## config.mk

```make
export PLATFORM = ihp-sg13g2
export DESIGN_NAME = vga_rx_monitor
export DESIGN_NICKNAME = d
export VERILOG_FILES = /design/src/rtl/vga_rx_monitor_pkg.sv /design/src/rtl/vga_rx_monitor_edge_det.sv /design/src/rtl/vga_rx_monitor.sv
export SDC_FILE = /design/constraint.sdc
export NUM_CORES = 1
export LEC_CHECK = 0
export BUFFER_PORTS_ARGS = -buffer_cell sg13g2_buf_2
export CAP_MARGIN = 10
export CORE_MARGIN = 30
export CORE_UTILIZATION = 60
export DETAILED_ROUTE_END_ITERATION = 12
export PLACE_DENSITY = 0.86
export SLEW_MARGIN = 30
export SYNTH_ARGS = -nofsm -noshare
export SYNTH_HDL_FRONTEND = slang
export SYNTH_SLANG_ARGS = --single-unit
```

## constraint.sdc

```tcl
create_clock -name clk_100m -period 4.4 [get_ports clk_100m]
set_clock_uncertainty 0.05 [all_clocks]
set_input_delay 0.44 -clock clk_100m [delete_from_list [all_inputs] [get_ports clk_100m]]
set_output_delay 0.44 -clock clk_100m [all_outputs]
set_load 0.01 [all_outputs]
```

## src/rtl/vga_rx_monitor_pkg.sv

```systemverilog
// Shared 640x480@60 VGA timing constants and monitor state encoding.
// Used by the receive monitor and by the VGA generator.
package vga_rx_monitor_pkg;

    localparam int VGA_CLK_DIV  = 4;

    localparam int VGA_H_ACTIVE = 640;
    localparam int VGA_H_FP     = 16;
    localparam int VGA_H_SYNC   = 96;
    localparam int VGA_H_BP     = 48;
    localparam int VGA_H_TOTAL  = 800;

    localparam int VGA_V_ACTIVE = 480;
    localparam int VGA_V_FP     = 10;
    localparam int VGA_V_SYNC   = 2;
    localparam int VGA_V_BP     = 33;
    localparam int VGA_V_TOTAL  = 525;

    typedef enum logic [1:0] {
        ST_SEARCH  = 2'd0,
        ST_MEASURE = 2'd1,
        ST_LOCKED  = 2'd2
    } mon_state_t;

    function automatic logic [7:0] sat_inc8(input logic [7:0] v);
        return (v == 8'hFF) ? v : v + 8'd1;
    endfunction

endpackage

```

## src/rtl/vga_rx_monitor_edge_det.sv

```systemverilog
// Two-register sync edge detector: first stage is the registered input,
// edges are flagged by comparing it against the second stage.
module vga_edge_det (
    input  logic clk,
    input  logic rst,
    input  logic din,
    output logic fall,
    output logic rise
);

    logic s_q;
    logic d_q;

    // Syncs idle high, so reset to 1 to avoid a spurious edge after release.
    always_ff @(posedge clk or posedge rst) begin
        if (rst) begin
            s_q <= 1'b1;
            d_q <= 1'b1;
        end else begin
            s_q <= din;
            d_q <= s_q;
        end
    end

    assign fall = d_q & ~s_q;
    assign rise = ~d_q & s_q;

endmodule

```

## src/rtl/vga_rx_monitor.sv

```systemverilog
// VGA receive-side timing monitor: checks line/frame timing, locks onto a
// clean stream and samples one pixel per frame at a programmable position.
//   state      | meaning
//   ST_SEARCH  | waiting for the first vsync; nothing is checked
//   ST_MEASURE | checking timing, waiting for one error-free frame
//   ST_LOCKED  | timing verified; pixel capture enabled
module vga_rx_monitor
    import vga_rx_monitor_pkg::*;
#(
    parameter int CLK_DIV  = VGA_CLK_DIV,
    parameter int H_ACTIVE = VGA_H_ACTIVE,
    parameter int H_FP     = VGA_H_FP,
    parameter int H_SYNC   = VGA_H_SYNC,
    parameter int H_BP     = VGA_H_BP,
    parameter int H_TOTAL  = VGA_H_TOTAL,
    parameter int V_ACTIVE = VGA_V_ACTIVE,
    parameter int V_FP     = VGA_V_FP,
    parameter int V_SYNC   = VGA_V_SYNC,
    parameter int V_BP     = VGA_V_BP,
    parameter int V_TOTAL  = VGA_V_TOTAL
) (
    input  logic        clk_100m,
    input  logic        rst,
    input  logic        vga_hsync,
    input  logic        vga_vsync,
    input  logic [2:0]  vga_r,
    input  logic [2:0]  vga_g,
    input  logic [1:0]  vga_b,
    input  logic [9:0]  cap_x,
    input  logic [8:0]  cap_y,
    output logic        locked,
    output logic [7:0]  h_err_cnt,
    output logic [7:0]  v_err_cnt,
    output logic [15:0] frame_cnt,
    output logic        cap_valid,
    output logic [7:0]  cap_pixel
);

    localparam logic [12:0] LINE_CYC    = 13'(H_TOTAL * CLK_DIV);
    localparam logic [12:0] HSYNC_CYC   = 13'(H_SYNC * CLK_DIV);
    localparam logic [10:0] FRAME_LINES = 11'(V_TOTAL);
    localparam logic [10:0] VSYNC_LINES = 11'(V_SYNC);
    // Inconsistent timing parameters make the capture position meaningless.
    localparam logic TIMING_OK = (H_ACTIVE + H_FP + H_SYNC + H_BP == H_TOTAL) &&
                                 (V_ACTIVE + V_FP + V_SYNC + V_BP == V_TOTAL);

    mon_state_t  state_q, state_d;
    logic        hs_fall, hs_rise, vs_fall, vs_rise;
    logic [7:0]  rgb_s;
    logic [11:0] hcnt;
    logic [9:0]  vline;
    logic [9:0]  cap_x_l;
    logic [8:0]  cap_y_l;
    logic        h_armed;
    logic        frame_err;
    logic [12:0] hcnt_p1;
    logic [10:0] vline_p1;
    logic [15:0] cap_h_tgt;
    logic [10:0] cap_v_tgt;
    logic        checking, h_err, v_err, cap_in_range, cap_hit;

    vga_edge_det u_hs_edge (
        .clk  (clk_100m),
        .rst  (rst),
        .din  (vga_hsync),
        .fall (hs_fall),
        .rise (hs_rise)
    );

    vga_edge_det u_vs_edge (
        .clk  (clk_100m),
        .rst  (rst),
        .din  (vga_vsync),
        .fall (vs_fall),
        .rise (vs_rise)
    );

    // vline+1 is the number of hsync falls since vsync fell, so it measures
    // both the frame length and the sync length.
    assign hcnt_p1  = {1'b0, hcnt} + 13'd1;
    assign vline_p1 = {1'b0, vline} + 11'd1;
    assign checking = (state_q != ST_SEARCH);

    assign h_err = checking &&
                   ((hs_fall && h_armed && (hcnt_p1 != LINE_CYC)) ||
                    (hs_rise && (hcnt_p1 != HSYNC_CYC)));
    assign v_err = checking &&
                   ((vs_fall && (vline_p1 != FRAME_LINES)) ||
                    (vs_rise && (vline_p1 != VSYNC_LINES)));

    assign cap_h_tgt = (16'(H_SYNC + H_BP) + {6'd0, cap_x_l}) * 16'(CLK_DIV)
                       + 16'(CLK_DIV / 2);
    assign cap_v_tgt = 11'(V_SYNC + V_BP) + {2'd0, cap_y_l};
    assign cap_in_range = ({1'b0, cap_x_l} < 11'(H_ACTIVE)) &&
                          ({1'b0, cap_y_l} < 10'(V_ACTIVE));
    assign cap_hit = TIMING_OK && (state_q == ST_LOCKED) && cap_in_range &&
                     ({1'b0, vline} == cap_v_tgt) && ({4'd0, hcnt} == cap_h_tgt);

    always_ff @(posedge clk_100m or posedge rst) begin
        if (rst) state_q <= ST_SEARCH;
        else     state_q <= state_d;
    end

    always_comb begin
        state_d = state_q;
        case (state_q)
            ST_SEARCH:  if (vs_fall) state_d = ST_MEASURE;
            ST_MEASURE: if (vs_fall && !frame_err && !h_err && !v_err) state_d = ST_LOCKED;
            ST_LOCKED:  if (h_err || v_err) state_d = ST_MEASURE;
            default:    state_d = ST_SEARCH;
        endcase
    end

    always_ff @(posedge clk_100m or posedge rst) begin
        if (rst) begin
            rgb_s     <= 8'd0;
            hcnt      <= 12'd0;
            vline     <= 10'd0;
            cap_x_l   <= 10'd0;
            cap_y_l   <= 9'd0;
            h_armed   <= 1'b0;
            frame_err <= 1'b0;
            locked    <= 1'b0;
            h_err_cnt <= 8'd0;
            v_err_cnt <= 8'd0;
            frame_cnt <= 16'd0;
            cap_valid <= 1'b0;
            cap_pixel <= 8'd0;
        end else begin
            rgb_s <= {vga_r, vga_g, vga_b};

            if (hs_fall)            hcnt <= 12'd0;
            else if (hcnt != '1)    hcnt <= hcnt + 12'd1;

            if (vs_fall)            vline <= hs_fall ? 10'd0 : 10'h3FF;
            else if (hs_fall)       vline <= vline + 10'd1;

            if (vs_fall) begin
                cap_x_l   <= cap_x;
                cap_y_l   <= cap_y;
                frame_cnt <= frame_cnt + 16'd1;
            end

            // The first line after leaving SEARCH may be partial.
            if (!checking)          h_armed <= 1'b0;
            else if (hs_fall)       h_armed <= 1'b1;

            if (!checking || vs_fall)   frame_err <= 1'b0;
            else if (h_err || v_err)    frame_err <= 1'b1;

            if (h_err) h_err_cnt <= sat_inc8(h_err_cnt);
            if (v_err) v_err_cnt <= sat_inc8(v_err_cnt);

            locked    <= (state_d == ST_LOCKED);
            cap_valid <= cap_hit;
            if (cap_hit) cap_pixel <= rgb_s;
        end
    end

endmodule

```

# Word level (Yosys, flattened, before mapping)
# Index checks and enable logic that the tools add are counted.
[op_classes]
n_addsub = 10
reduce_logical = 29
magnitude_cmp = 2
eq_ne = 13
muxes = 13
n_mul = 0
div = 0
bitwise = 10
shift = 0
[op_table]
columns = ["operator", "n"]
rows = [
  ["$mux W10", 3],
  ["$mux W12", 2],
  ["$add A16 B1 Y16 const B", 1],
  ["$add A8 B1 Y8 const B", 2],
  ["$eq A8 B8 Y1 const B", 2],
  ["$add A13 B2 Y14 const B", 1],
  ["$eq A12 B14 Y1", 1],
  ["$logic_and A1 B1 Y1", 14],
  ["$add A12 B1 Y13 const B", 1],
  ["$ne A13 B12 Y1 const B", 1],
  ["$ne A13 B9 Y1 const B", 1],
  ["$add A12 B1 Y12 const B", 1],
  ["$ne A12 B12 Y1 const B", 1],
  ["$add A10 B1 Y11 const B", 1],
  ["$add A8 B10 Y11 const A", 1],
  ["$ne A11 B10 Y1 const B", 1],
  ["$ne A11 B2 Y1 const B", 1],
  ["$add A10 B1 Y10 const B", 1],
  ["$add A6 B9 Y10 const A", 1],
  ["$eq A10 B10 Y1", 1],
  ["$lt A10 B10 Y1 const B", 1],
  ["$lt A9 B9 Y1 const B", 1],
  ["$reduce_bool A2 Y1", 4],
  ["$mux W2", 3],
  ["11 further kinds", 30],
]
[word_totals]
mem_count = 0
output_inout_bits = 42
mem_bits_ro = 0
input_bits = 31
word_cells = 95
mem_bits_rw = 0
register_bits = 99
latchBits = 0

# Longest topological paths before layout
# Gate-level depths: netlist of the first run.
[logic_depth]
ltp_word = 12
mapped_depth = 8
mapped_depth_nobuf = 6

# Cells and area by module
# From an unflattened synthesis of the first run, not the netlist that was laid out.
[hier_totals]
cells_unflattened = 451
area_unflattened_um2 = 8576.1
[modules_own_cells]
columns = ["mod", "cells_per_inst", "n_inst", "seq_area_each_um2", "area_each_um2"]
rows = [
  ["vga_rx_monitor", 439, 1, 4604.9, 8322.1],
  ["vga_edge_det", 6, 2, 98.0, 127.0],
]

# Worst setup path after synthesis of the first run
# No wires, ideal clock.
[synth_timing]
kind = "register to register"
startpoint = "reg cap_y_l[6]"
endpoint = "reg cap_pixel[0]"
arrival_time_ns = 1.193
required_time_ns = 4.228
setup_slack_ns = 3.036
setup_ns = 0.122
stages_incl_launch_ff = 9
period_less_slack_ns = 1.364
n_path_buf = 2
cell_sequence = "dfrbpq_1 > buf_4 > xor2_1 > and3_1 > a221oi_1 > a221oi_1 > and4_1 > buf_2 > mux2_1"
[synth_via]
elab_chain_cells = 5
word_cells_on_any_way = 7
classes_between = "add/sub: 1; order compare: 1; eq/ne: 1; reduce/logical: 4"
[synth_lines]
columns = ["element", "line", "rtl"]
rows = [
  ["start, declared", "vga_rx_monitor.sv:53", "logic [8:0] cap_y_l;"],
  ["start signal, assigned", "vga_rx_monitor.sv:140", "cap_y_l <= cap_y;"],
  ["branches (longest 3 deep; another with $add A6 B9 Y10)", "n/a", ""],
  ["$logic_and A1 B1 Y1 *", "vga_rx_monitor.sv:96", "assign cap_hit = TIMING_OK && (state_q == ST_LOCKED) && cap_in_range &&"],
  ["$logic_and A1 B1 Y1 *", "vga_rx_monitor.sv:97", "({1'b0, vline} == cap_v_tgt) && ({4'd0, hcnt} == cap_h_tgt);"],
  ["net cap_hit", "vga_rx_monitor.sv:60", "logic checking, h_err, v_err, cap_in_range, cap_hit;"],
  ["end signal, assigned", "vga_rx_monitor.sv:156", "if (cap_hit) cap_pixel <= rgb_s;"],
  ["end, declared", "vga_rx_monitor.sv:36", "output logic [7:0] cap_pixel"],
]
# Mark *: on every way through the listed nets, which the timed path passes.
# A chain may end at the register's enable or synchronous reset.

# Final worst setup path of the first run
[layout_timing]
startpoint = "reg cap_y_l[6]"
endpoint = "reg cap_pixel[5]"
[layout_via]
elab_chain_cells = 5
word_cells_on_any_way = 7
classes_between = "add/sub: 1; order compare: 1; eq/ne: 1; reduce/logical: 4"
[layout_lines]
columns = ["element", "line"]
rows = [
  ["branches (longest 3 deep; another with $add A6 B9 Y10)", "n/a"],
  ["$logic_and A1 B1 Y1 *", "vga_rx_monitor.sv:96"],
  ["$logic_and A1 B1 Y1 *", "vga_rx_monitor.sv:97"],
]
# Every way passes the cells marked *.

==> impl_metrics.py, run 1 <==
metrics = {
    "min_path": {
        "min_path_type": "in2reg",
        "hp-start": "vga_g[2]",
        "worstHoldPathCells": 1,
        "whs_endpoint": "rgb_s[4]",
    },
    "power": {
        "irDropWorstVdd_uv": 2780,
        "p_total_uw": 2360,
        "swShare_pct": 21.4,
        "p_int_uw": 1850,
        "p_leak_uw": 0.328,
        "p_switching_uw": 504,
        "power_density_nw_per_um2": 244,
        "seq_power_share_pct": 63.6,
        "pwr-share-comb_pct": 14.7,
        "p_clk_share_pct": 21.7,
    },
    "grt": {
        "grt.busiest_layer": "Metal2",
        "metal2_usage_pct": 16.7,
        "grtUsageTotal_pct": 6.37,
        "antenna_found_initial": 0,
        "metal4_usage_pct": 0.169,
        "grt_max_degree": 17,
        "grt_use_metal3_pct": 9.45,
        "grt_pass1_vias": 3424,
        "grt_pass1_wl_um": 23000,
        "grt_remaining_overflow": 0,
    },
    "drt": {
        "wl_um": 15100,
        "dr.pass1.iters": 4,
        "viasPerCell": 6.25,
        "drc_errors": 0,
        "wl_metal3_um": 6170,
        "antenna_left": 0,
        "wire_per_inst_um": 27.1,
        "metal4_length_um": 473,
        "first_iter_violations": 219,
        "num_vias": 3476,
        "wl_metal2_um": 8400,
    },
    "run_status": {
        "status": "finished, violations left",
        "violations": "fanout limit",
    },
    "critical_path": {
        "startpoint_type": "flip-flop",
        "cp_max_fo": 8,
        "required_ps": 4570,
        "path_class": "reg2reg",
        "reg2reg_to": "cap_pixel[5]",
        "worstPathArrival_ps": 1870,
        "r2r-start": "cap_y_l[6]",
        "rr_worst_depth": 7,
        "rrSetupSlack_ps": 2700,
        "setup.worst_path.end_class": "flip-flop",
    },
    "timing": {
        "finalSetupTns_ps": 0,
        "period_minus_slack_ps": 1700,
        "finalCritPeriodShare_pct": 38.6,
        "setup_violations": 0,
        "clock.fmax_ghz": 0.588,
        "worst_pin_slew_ps": 371,
        "slew_headroom_pct": 85.2,
        "hold_violations": 0,
        "rsz0062_at_grt": "false",
        "hold_ws_ps": 134,
        "fanout_violations": 1,
        "maxSlewViolCount": 0,
    },
    "synth": {
        "synth-seq-cells": 98,
        "synth-seq-area-share_pct": 55.9,
        "yosysWarnings": 1,
        "synth_area_um2": 8580,
        "synth.distinct_cells": 34,
        "syn_nets": 481,
        "synthCells": 450,
        "synth_area_per_cell_um2": 19.1,
    },
    "floorplanning": {
        "initial_core_util_pct": 61.5,
        "die_h_um": 180,
        "die_area_um2": 32300,
        "rows": 31,
        "core_um2": 13900,
        "dieWidth_um": 180,
        "well_tap_count": 0,
        "io-pin-count": 73,
    },
    "run": {
        "maxCapViolCount": 0,
    },
    "placed_design": {
        "io_buffers": 72,
        "place.gp.congestion": 0.521,
        "dp.final_hpwl_um": 11800,
        "placed_area_um2": 9200,
    },
    "cells_and_area": {
        "nets": 575,
        "final_common_cell": "dfrbpq_1",
        "final_area_um2": 9670,
        "fin_util_pct": 69.3,
        "layout-drive-gt1-share_pct": 16.9,
        "area_growth_pct": 12.7,
        "antenna-diode-count": 0,
        "final_cell_mix": "dfrbpq_1 (98), buf_2 (72), inv_1 (37)",
    },
    "clocking": {
        "clock_sinks": 98,
        "cts_resized": 0,
        "holdBufCountCts": 0,
        "cts_tree": "done",
        "post-cts-setup-buffers": 0,
        "cts.reportedPaths.clkPinSlew_ps": 40,
        "ctsLongestPathBuffers": 2,
        "cts_made_buffers": 17,
        "htree_levels": 4,
        "clkLatencyLatePin_ps": 340,
        "root_buffer": "buf_4",
    },
}
-- worst max-delay path, stage by stage (launching register included) --
cell      delay, ps
dfrbpq_1        260
xor2_1          190
and3_1          170
a221oi_1         70
a221oi_1        170
and4_1          220
buf_1           220
mux2_1          220
-- metal layers --
metal   part of all wire, %  up-vias
Metal1                    -     1813
Metal2                   56     1569
Metal3                   41       92
Metal4                  3.1        2
Metal5                0.060        -
-- through the flow --
step,std cells,worst slack [ps]
floorplan,450,2010
global placement,525,2820
detailed placement,525,2750
CTS,556,2690
global route,556,2630
finish,556,2700
-- worst max path at each step --
stage	start	to	slack [ps]	cells past startpoint
floorplan	rst	cap_pixel[0]	2010	1
global placement	rst	cap_x_l[9]	2820	6
detailed placement	cap_y_l[6]	cap_pixel[6]	2750	7
CTS	cap_y_l[6]	cap_pixel[5]	2690	7
global route	cap_y_l[6]	cap_pixel[5]	2630	7
finish	cap_y_l[6]	cap_pixel[5]	2700	7
-- registers in the layout, indices dropped and copies added, names as in the netlist --
| register | cells |
|---|---|
| cap_pixel | 8 |
| cap_valid | 1 |
| cap_x_l | 10 |
| cap_y_l | 9 |
| frame_cnt | 16 |
| frame_err | 1 |
| h_armed | 1 |
| h_err_cnt | 8 |
| hcnt | 12 |
| locked | 1 |
| rgb_s | 8 |
| state_q | 1 |
| u_hs_edge.d_q | 1 |
| u_hs_edge.s_q | 1 |
| u_vs_edge.d_q | 1 |
| u_vs_edge.s_q | 1 |
| v_err_cnt | 8 |
| vline | 10 |
-- power groups by stage --
stage / registers [µW] / logic [µW] / clock network, µW
final: 1500 / 345 / 512
after global routing: 1510 / 381 / 554
after CTS: 1500 / 350 / 520
after detailed placement: 1510 / 348 / 0
after global placement: 1500 / 334 / 0
after floorplan: 1490 / 234 / 0
-- logic make-up after synthesis --
| kind of cell | share of synthesized area, % |
|---|---|
| XOR/XNOR | 8.62 |
| multiplexers | 5.92 |
| AND/OR/NAND/NOR | 18.7 |
| buffers and inverters | 4.31 |
| AO/OA/AOI/OAI | 6.51 |
| flip-flops | 55.9 |
-- cell usage after synthesis (all sizes together) --
cell type  count  area (µm²)
or3            2        25.4
a21o           6        76.2
o21ai         14         127
and3           7        88.9
xnor2         31         450
nand3b         3        38.1
buf           26         245
nand4          9        98.0
a22oi         12         130
or2            6        54.4
and4           9         132
inv           23         125
and2          18         163
xor2          20         290
or4            2        29.0
a21oi         13         123
nor4           6        76.2
mux2          28         508
nor3          11         107
a221oi         7         102
nor2b         11         103
dfrbpq        98        4800
nand2b         8        72.6
nor2          34         247
nand3         20         181
nand2         26         189
-- area by class of cell --
class	count	area (µm²)
Clock buffer	17	392
Clock inverter	14	76.2
Fill cell	619	4280
Inverter	23	125
Multi-Input combinational cell	303	3410
Sequential cell	98	4800
Timing Repair Buffer	101	864
No activity file was read; power rests on OpenSTA's default activity.
==> inputs of run 2 (changes only) <==
- CORE_UTILIZATION: 60 -> 51
- PLACE_DENSITY: 0.86 -> 0.77
- clock period: 4.4 -> 1.37 ns (I/O delays scaled with it)
==> impl_metrics.py, run 2 (synthesis results as in run 1) <==
metrics = {
    "cells_and_area": {
        "top_register": "frame_cnt",
        "top_regs": "frame_cnt x16, hcnt x12",
        "fillers": 771,
        "layout-drive-gt1-share_pct": 23.3,
        "fin_util_pct": 65.9,
        "area_growth_pct": 27.4,
        "antenna-diode-count": 0,
        "final_area_um2": 10900,
        "nets": 675,
        "largest_register_ffs": 16,
        "final_common_cell": "buf_2",
        "final_cell_mix": "buf_2 (90), dfrbpq_1 (88), buf_1 (75)",
    },
    "clocking": {
        "cts_tree": "done",
        "clock_sinks": 98,
        "clkLatencyLatePin_ps": 330,
        "root_buffer": "buf_4",
        "htree_levels": 4,
        "cts_made_buffers": 17,
        "cts.reportedPaths.clkPinSlew_ps": 40,
        "ctsLongestPathBuffers": 2,
    },
    "timing": {
        "period_minus_slack_ps": 1410,
        "slew_headroom_pct": 87.5,
        "maxSlewViolCount": 0,
        "finalSetupTns_ps": -65.9,
        "finalCritPeriodShare_pct": 103,
        "layout_setup_ws_ps": -38.3,
        "rsz0062_at_grt": "true",
        "fanout_violations": 1,
        "setup_violations": 7,
        "hold_violations": 0,
        "worst_pin_slew_ps": 312,
        "clock.fmax_ghz": 0.710,
    },
    "grt": {
        "grt_pass1_wl_um": 25500,
        "antenna_found_initial": 0,
        "grtUsageTotal_pct": 6.08,
        "grt_max_degree": 17,
        "grt_remaining_overflow": 0,
        "grt_pass1_vias": 3968,
    },
    "placed_design": {
        "pre_cts_ws_ps": -50.1,
        "dp.final_hpwl_um": 12200,
        "place.gp.congestion": 0.536,
        "io_buffers": 72,
        "placed_area_um2": 9620,
    },
    "drt": {
        "wl_metal2_um": 9300,
        "viasPerCell": 5.91,
        "antenna_left": 0,
        "wl_um": 16500,
        "metal4_length_um": 423,
        "first_iter_violations": 169,
        "dr.pass1.iters": 4,
        "num_vias": 3877,
        "drc_errors": 0,
        "wire_per_inst_um": 25.2,
        "wl_metal3_um": 6810,
    },
    "critical_path": {
        "worstSetupStartpoint": "hcnt[6]",
        "crit_end": "h_err_cnt[6]",
        "cp_max_fo": 6,
        "setup.worst_path.end_class": "flip-flop",
        "r2r-start": "hcnt[6]",
        "startpoint_type": "flip-flop",
        "required_ps": 1540,
        "rr_worst_depth": 8,
        "worstPathArrival_ps": 1570,
        "rrSetupSlack_ps": -40,
        "reg2reg_to": "h_err_cnt[6]",
        "path_class": "reg2reg",
    },
    "floorplanning": {
        "io-pin-count": 73,
        "dieWidth_um": 190,
        "die_area_um2": 36000,
        "initial_core_util_pct": 51.7,
        "well_tap_count": 0,
        "rows": 34,
        "core_um2": 16600,
        "die_h_um": 190,
    },
    "power": {
        "power_density_nw_per_um2": 713,
        "irDropWorstVdd_uv": 9730,
        "p_leak_uw": 0.437,
    },
    "min_path": {
        "min_path_type": "in2async",
    },
    "run": {
        "maxCapViolCount": 0,
    },
    "run_status": {
        "violations": "fanout limit, setup timing",
        "status": "finished, violations left",
    },
}
==> run 2: changes by cell type in the layout (fill, tap and decap cells not counted), moves of 3 or more <==
cell / delta
dlygate4sd3_1: +29
nor4_2: +4
buf_8: +5
nor2_2: +3
nor4_1: -4
nor2_1: -3
dfrbpq_1: -10
nor3_1: -5
nor3_2: +5
dfrbpq_2: +10
buf_1: +46
buf_2: +18
==> run 2: report_power, final <==
group / total, µW / internal [µW] / switching (µW)
Combinational: 1390 / 712 / 674
Clock: 1630 / 911 / 717
Sequential: 4790 / 4480 / 302
==> run 2: worst min-delay path by stage <==
stage | start | endpoint | slack, ps
5_1_grt | rst | u_vs_edge.s_q | 6
3_3_place_gp | u_hs_edge.s_q | u_hs_edge.d_q | 170
6_report | rst | frame_err | 30
3_5_place_dp | u_hs_edge.s_q | u_hs_edge.d_q | 170
4_1_cts | rst | u_vs_edge.s_q | 10
2_1_floorplan | vga_b[0] | rgb_s[0] | 120
==> run 2: layer usage <==
metal	vias to the layer above	part of all wire, %	global-route usage, %
Metal3	103	41	9.20
Metal4	0	2.6	0.148
Metal2	1751	56	15.7
Metal1	2023	-	-
Metal5	-	0	0
==> run 2: area by class of cell <==
class                   count  area, µm²  area share [%]
multi-input cells         303       3540            32.4
inverters                  23        127            1.16
repair buffers            201       1980            18.1
flip-flops and latches     98       4820            44.1
clock buffers              17        392            3.58
clock inverters            14       76.2           0.697
==> run 2: metrics by stage <==
step | hold WS, ps | power [µW] | cells
after global placement | 166 | 6010 | 573
after detailed placement | 173 | 6060 | 573
after global routing | 6.09 | 8130 | 656
after CTS | 14.6 | 7770 | 648
final | 27.6 | 7800 | 656
after floorplan | 119 | 5540 | 450
==> run 2: what timing repair did <==
action / CTS / global route
setup buffers: 15 / 10
resized for setup: 7 / 41
endpoints found under the hold margin: 29 / 0
hold buffers: 29 / 0
pin swaps: 8 / 27
endpoints found under the setup margin: 18 / 36
==> run 2: critical path, stage by stage, from the launching register on <==
cell and delay, ps:
dfrbpq_2 200, buf_8 80, nand4_1 190, nor4_2 190, a21o_1 170, buf_2 80, a21oi_2 70, nand3_1 90
mux2_1 170
==> inputs of run 3 (changes only) <==
--- a/config.mk
+++ b/config.mk
@@ -7,8 +7,8 @@
 export LEC_CHECK = 0
-export BUFFER_PORTS_ARGS = -buffer_cell sg13g2_buf_2
 export CAP_MARGIN = 10
 export CORE_MARGIN = 30
-export CORE_UTILIZATION = 51
+export CORE_UTILIZATION = 56
 export DETAILED_ROUTE_END_ITERATION = 12
-export PLACE_DENSITY = 0.77
+export DONT_BUFFER_PORTS = 1
+export PLACE_DENSITY = 0.78
 export SLEW_MARGIN = 30
==> constraint.sdc (replaced) <==
create_clock -name clk_100m -period 1.37 [get_ports clk_100m]
set_clock_uncertainty 0.05 [all_clocks]
set_input_delay 0.411 -clock clk_100m [delete_from_list [all_inputs] [get_ports clk_100m]]
set_output_delay 0.411 -clock clk_100m [all_outputs]
set_load 0.01 [all_outputs]
==> impl_metrics.py, run 3 (synthesis results as in run 1) <==
metrics = {
    "cells_and_area": {
        "final_common_cell": "dfrbpq_1",
        "fillers": 703,
        "multi_input_area_um2": 3470,
        "antenna-diode-count": 0,
        "layout-drive-gt1-share_pct": 10.2,
        "top_regs": "frame_cnt x16, hcnt x12",
        "area_growth_pct": 12.4,
        "regArea_um2": 4820,
        "top_register": "frame_cnt",
        "nets": 566,
        "final_cell_mix": "dfrbpq_1 (89), buf_1 (79), inv_1 (36)",
        "largest_register_ffs": 16,
    },
    "clocking": {
        "clock_sinks": 98,
        "htree_levels": 4,
        "cts.reportedPaths.clkPinSlew_ps": 40,
        "clkLatencyLatePin_ps": 340,
        "holdBufCountCts": 0,
        "ctsLongestPathBuffers": 2,
        "cts_tree": "done",
        "cts_made_buffers": 17,
        "root_buffer": "buf_4",
    },
    "run_status": {
        "status": "finished, violations left",
        "violations": "fanout limit, setup timing",
    },
    "run": {
        "maxCapViolCount": 0,
    },
    "timing": {
        "finalSetupTns_ps": -135,
        "maxSlewViolCount": 0,
        "rsz0062_at_grt": "true",
        "finalCritPeriodShare_pct": 102,
        "worst_pin_slew_ps": 280,
        "hold_ws_ps": 48.5,
        "slew_headroom_pct": 88.8,
        "clock.fmax_ghz": 0.717,
        "period_minus_slack_ps": 1390,
        "setup_violations": 8,
        "fanout_violations": 1,
        "layout_setup_ws_ps": -24.6,
        "hold_violations": 0,
    },
    "critical_path": {
        "required_ps": 1540,
        "startpoint_type": "flip-flop",
        "worstPathArrival_ps": 1570,
        "cp_max_fo": 4,
        "path_class": "reg2reg",
        "setup.worst_path.end_class": "flip-flop",
    },
    "grt": {
        "grt_pass1_vias": 3501,
        "grt_max_degree": 17,
        "grt_remaining_overflow": 0,
        "grtUsageTotal_pct": 6.06,
        "antenna_found_initial": 0,
        "grt_pass1_wl_um": 23200,
    },
    "floorplanning": {
        "initial_core_util_pct": 57.5,
        "die_h_um": 184,
        "core_um2": 14900,
        "io-pin-count": 73,
        "die_area_um2": 33800,
        "rows": 32,
        "well_tap_count": 0,
        "dieWidth_um": 184,
    },
    "drt": {
        "wire_per_inst_um": 27.5,
        "viasPerCell": 6.30,
        "num_vias": 3448,
        "wl_um": 15000,
        "drc_errors": 0,
        "first_iter_violations": 109,
        "antenna_left": 0,
        "dr.pass1.iters": 4,
    },
    "power": {
        "p_leak_uw": 0.391,
        "irDropWorstVdd_uv": 15200,
        "pwr-share-comb_pct": 14.3,
        "swShare_pct": 21.5,
        "p_int_uw": 5920,
        "p_clk_share_pct": 21.6,
        "power_density_nw_per_um2": 782,
        "seq_power_share_pct": 64.1,
        "p_switching_uw": 1630,
    },
    "min_path": {
        "min_path_type": "in2reg",
    },
    "placed_design": {
        "dp.final_hpwl_um": 11900,
        "place.gp.congestion": 0.527,
        "io_buffers": 0,
    },
}
[run 3: cell count changes in the layout (fill, tap and decap cells not counted), sizes merged]
cell / delta
dlygate4sd3: -29
buf: -80
[run 3: layer usage]
layer	vias up	GRT usage, %	wire, µm
Metal1	1807	-	-
Metal2	1547	15.1	8070
Metal3	89	9.50	6440
Metal4	5	0.224	446
Metal5	-	0	77
[run 3: repair_timing]
| item | 4_1_cts | 5_1_grt |
|---|---|---|
| cloned | 0 | 0 |
| setup buffers | 4 | 3 |
| endpoints found under the setup margin | 14 | 34 |
| pin swaps | 11 | 16 |
| resized for setup | 9 | 20 |
[run 3: per-stage QoR]
| stage | power [µW] | cells | util [%] | worst slack, ps | instance area (µm²) |
|---|---|---|---|---|---|
| 2_1_floorplan | 5530 | 450 | - | 5.56 | 8590 |
| 3_3_place_gp | 5840 | 509 | 60.4 | -11.1 | 9020 |
| 3_5_place_dp | 5910 | 509 | 60.4 | -57.0 | 9020 |
| 4_1_cts | 7570 | 544 | 64.0 | -4.20 | 9540 |
| 5_1_grt | 7850 | 547 | 64.7 | -81.1 | 9650 |
| 6_report | 7550 | 547 | 64.7 | -24.6 | 9650 |
[run 3: worst paths after layout]
kind | from | end | slack, ps | cells after the start
worst max-delay path | vline[6] | cap_pixel[4] | -20 | 7
worst min-delay path | vga_b[0] | rgb_s[0] | 50 | 0
worst max register to register | vline[6] | cap_pixel[4] | -20 | 7
worst min register to register | u_hs_edge.s_q | u_hs_edge.d_q | 180 | 0
max in group asynchronous | rst | h_err_cnt[3] | 720 | 3
min in group asynchronous | rst | u_vs_edge.s_q | 270 | 2
[run 3: layout make-up]
class                      instances  share of cell area, %
clock inverter                    14                  0.789
clock buffer                      17                   4.06
multi-input combinational        303                   36.0
inverter                          23                   1.35
timing repair buffer              92                   7.91
sequential                        98                   49.9
[run 3: power groups by stage]
stage	Clock [µW]	Sequential (µW)	Combinational, µW
detailed placement	0	4880	1020
CTS	1670	4850	1050
global placement	0	4860	978
floorplan	0	4780	752
finish	1630	4840	1080
global route	1760	4900	1200
[run 3: worst max-delay path, cell delays in order, from the launching register on]
cell	delay, ps
dfrbpq_2	210
xor2_1	160
and3_1	140
a221oi_1	70
a221oi_1	180
and4_1	200
buf_2	110
mux2_1	160
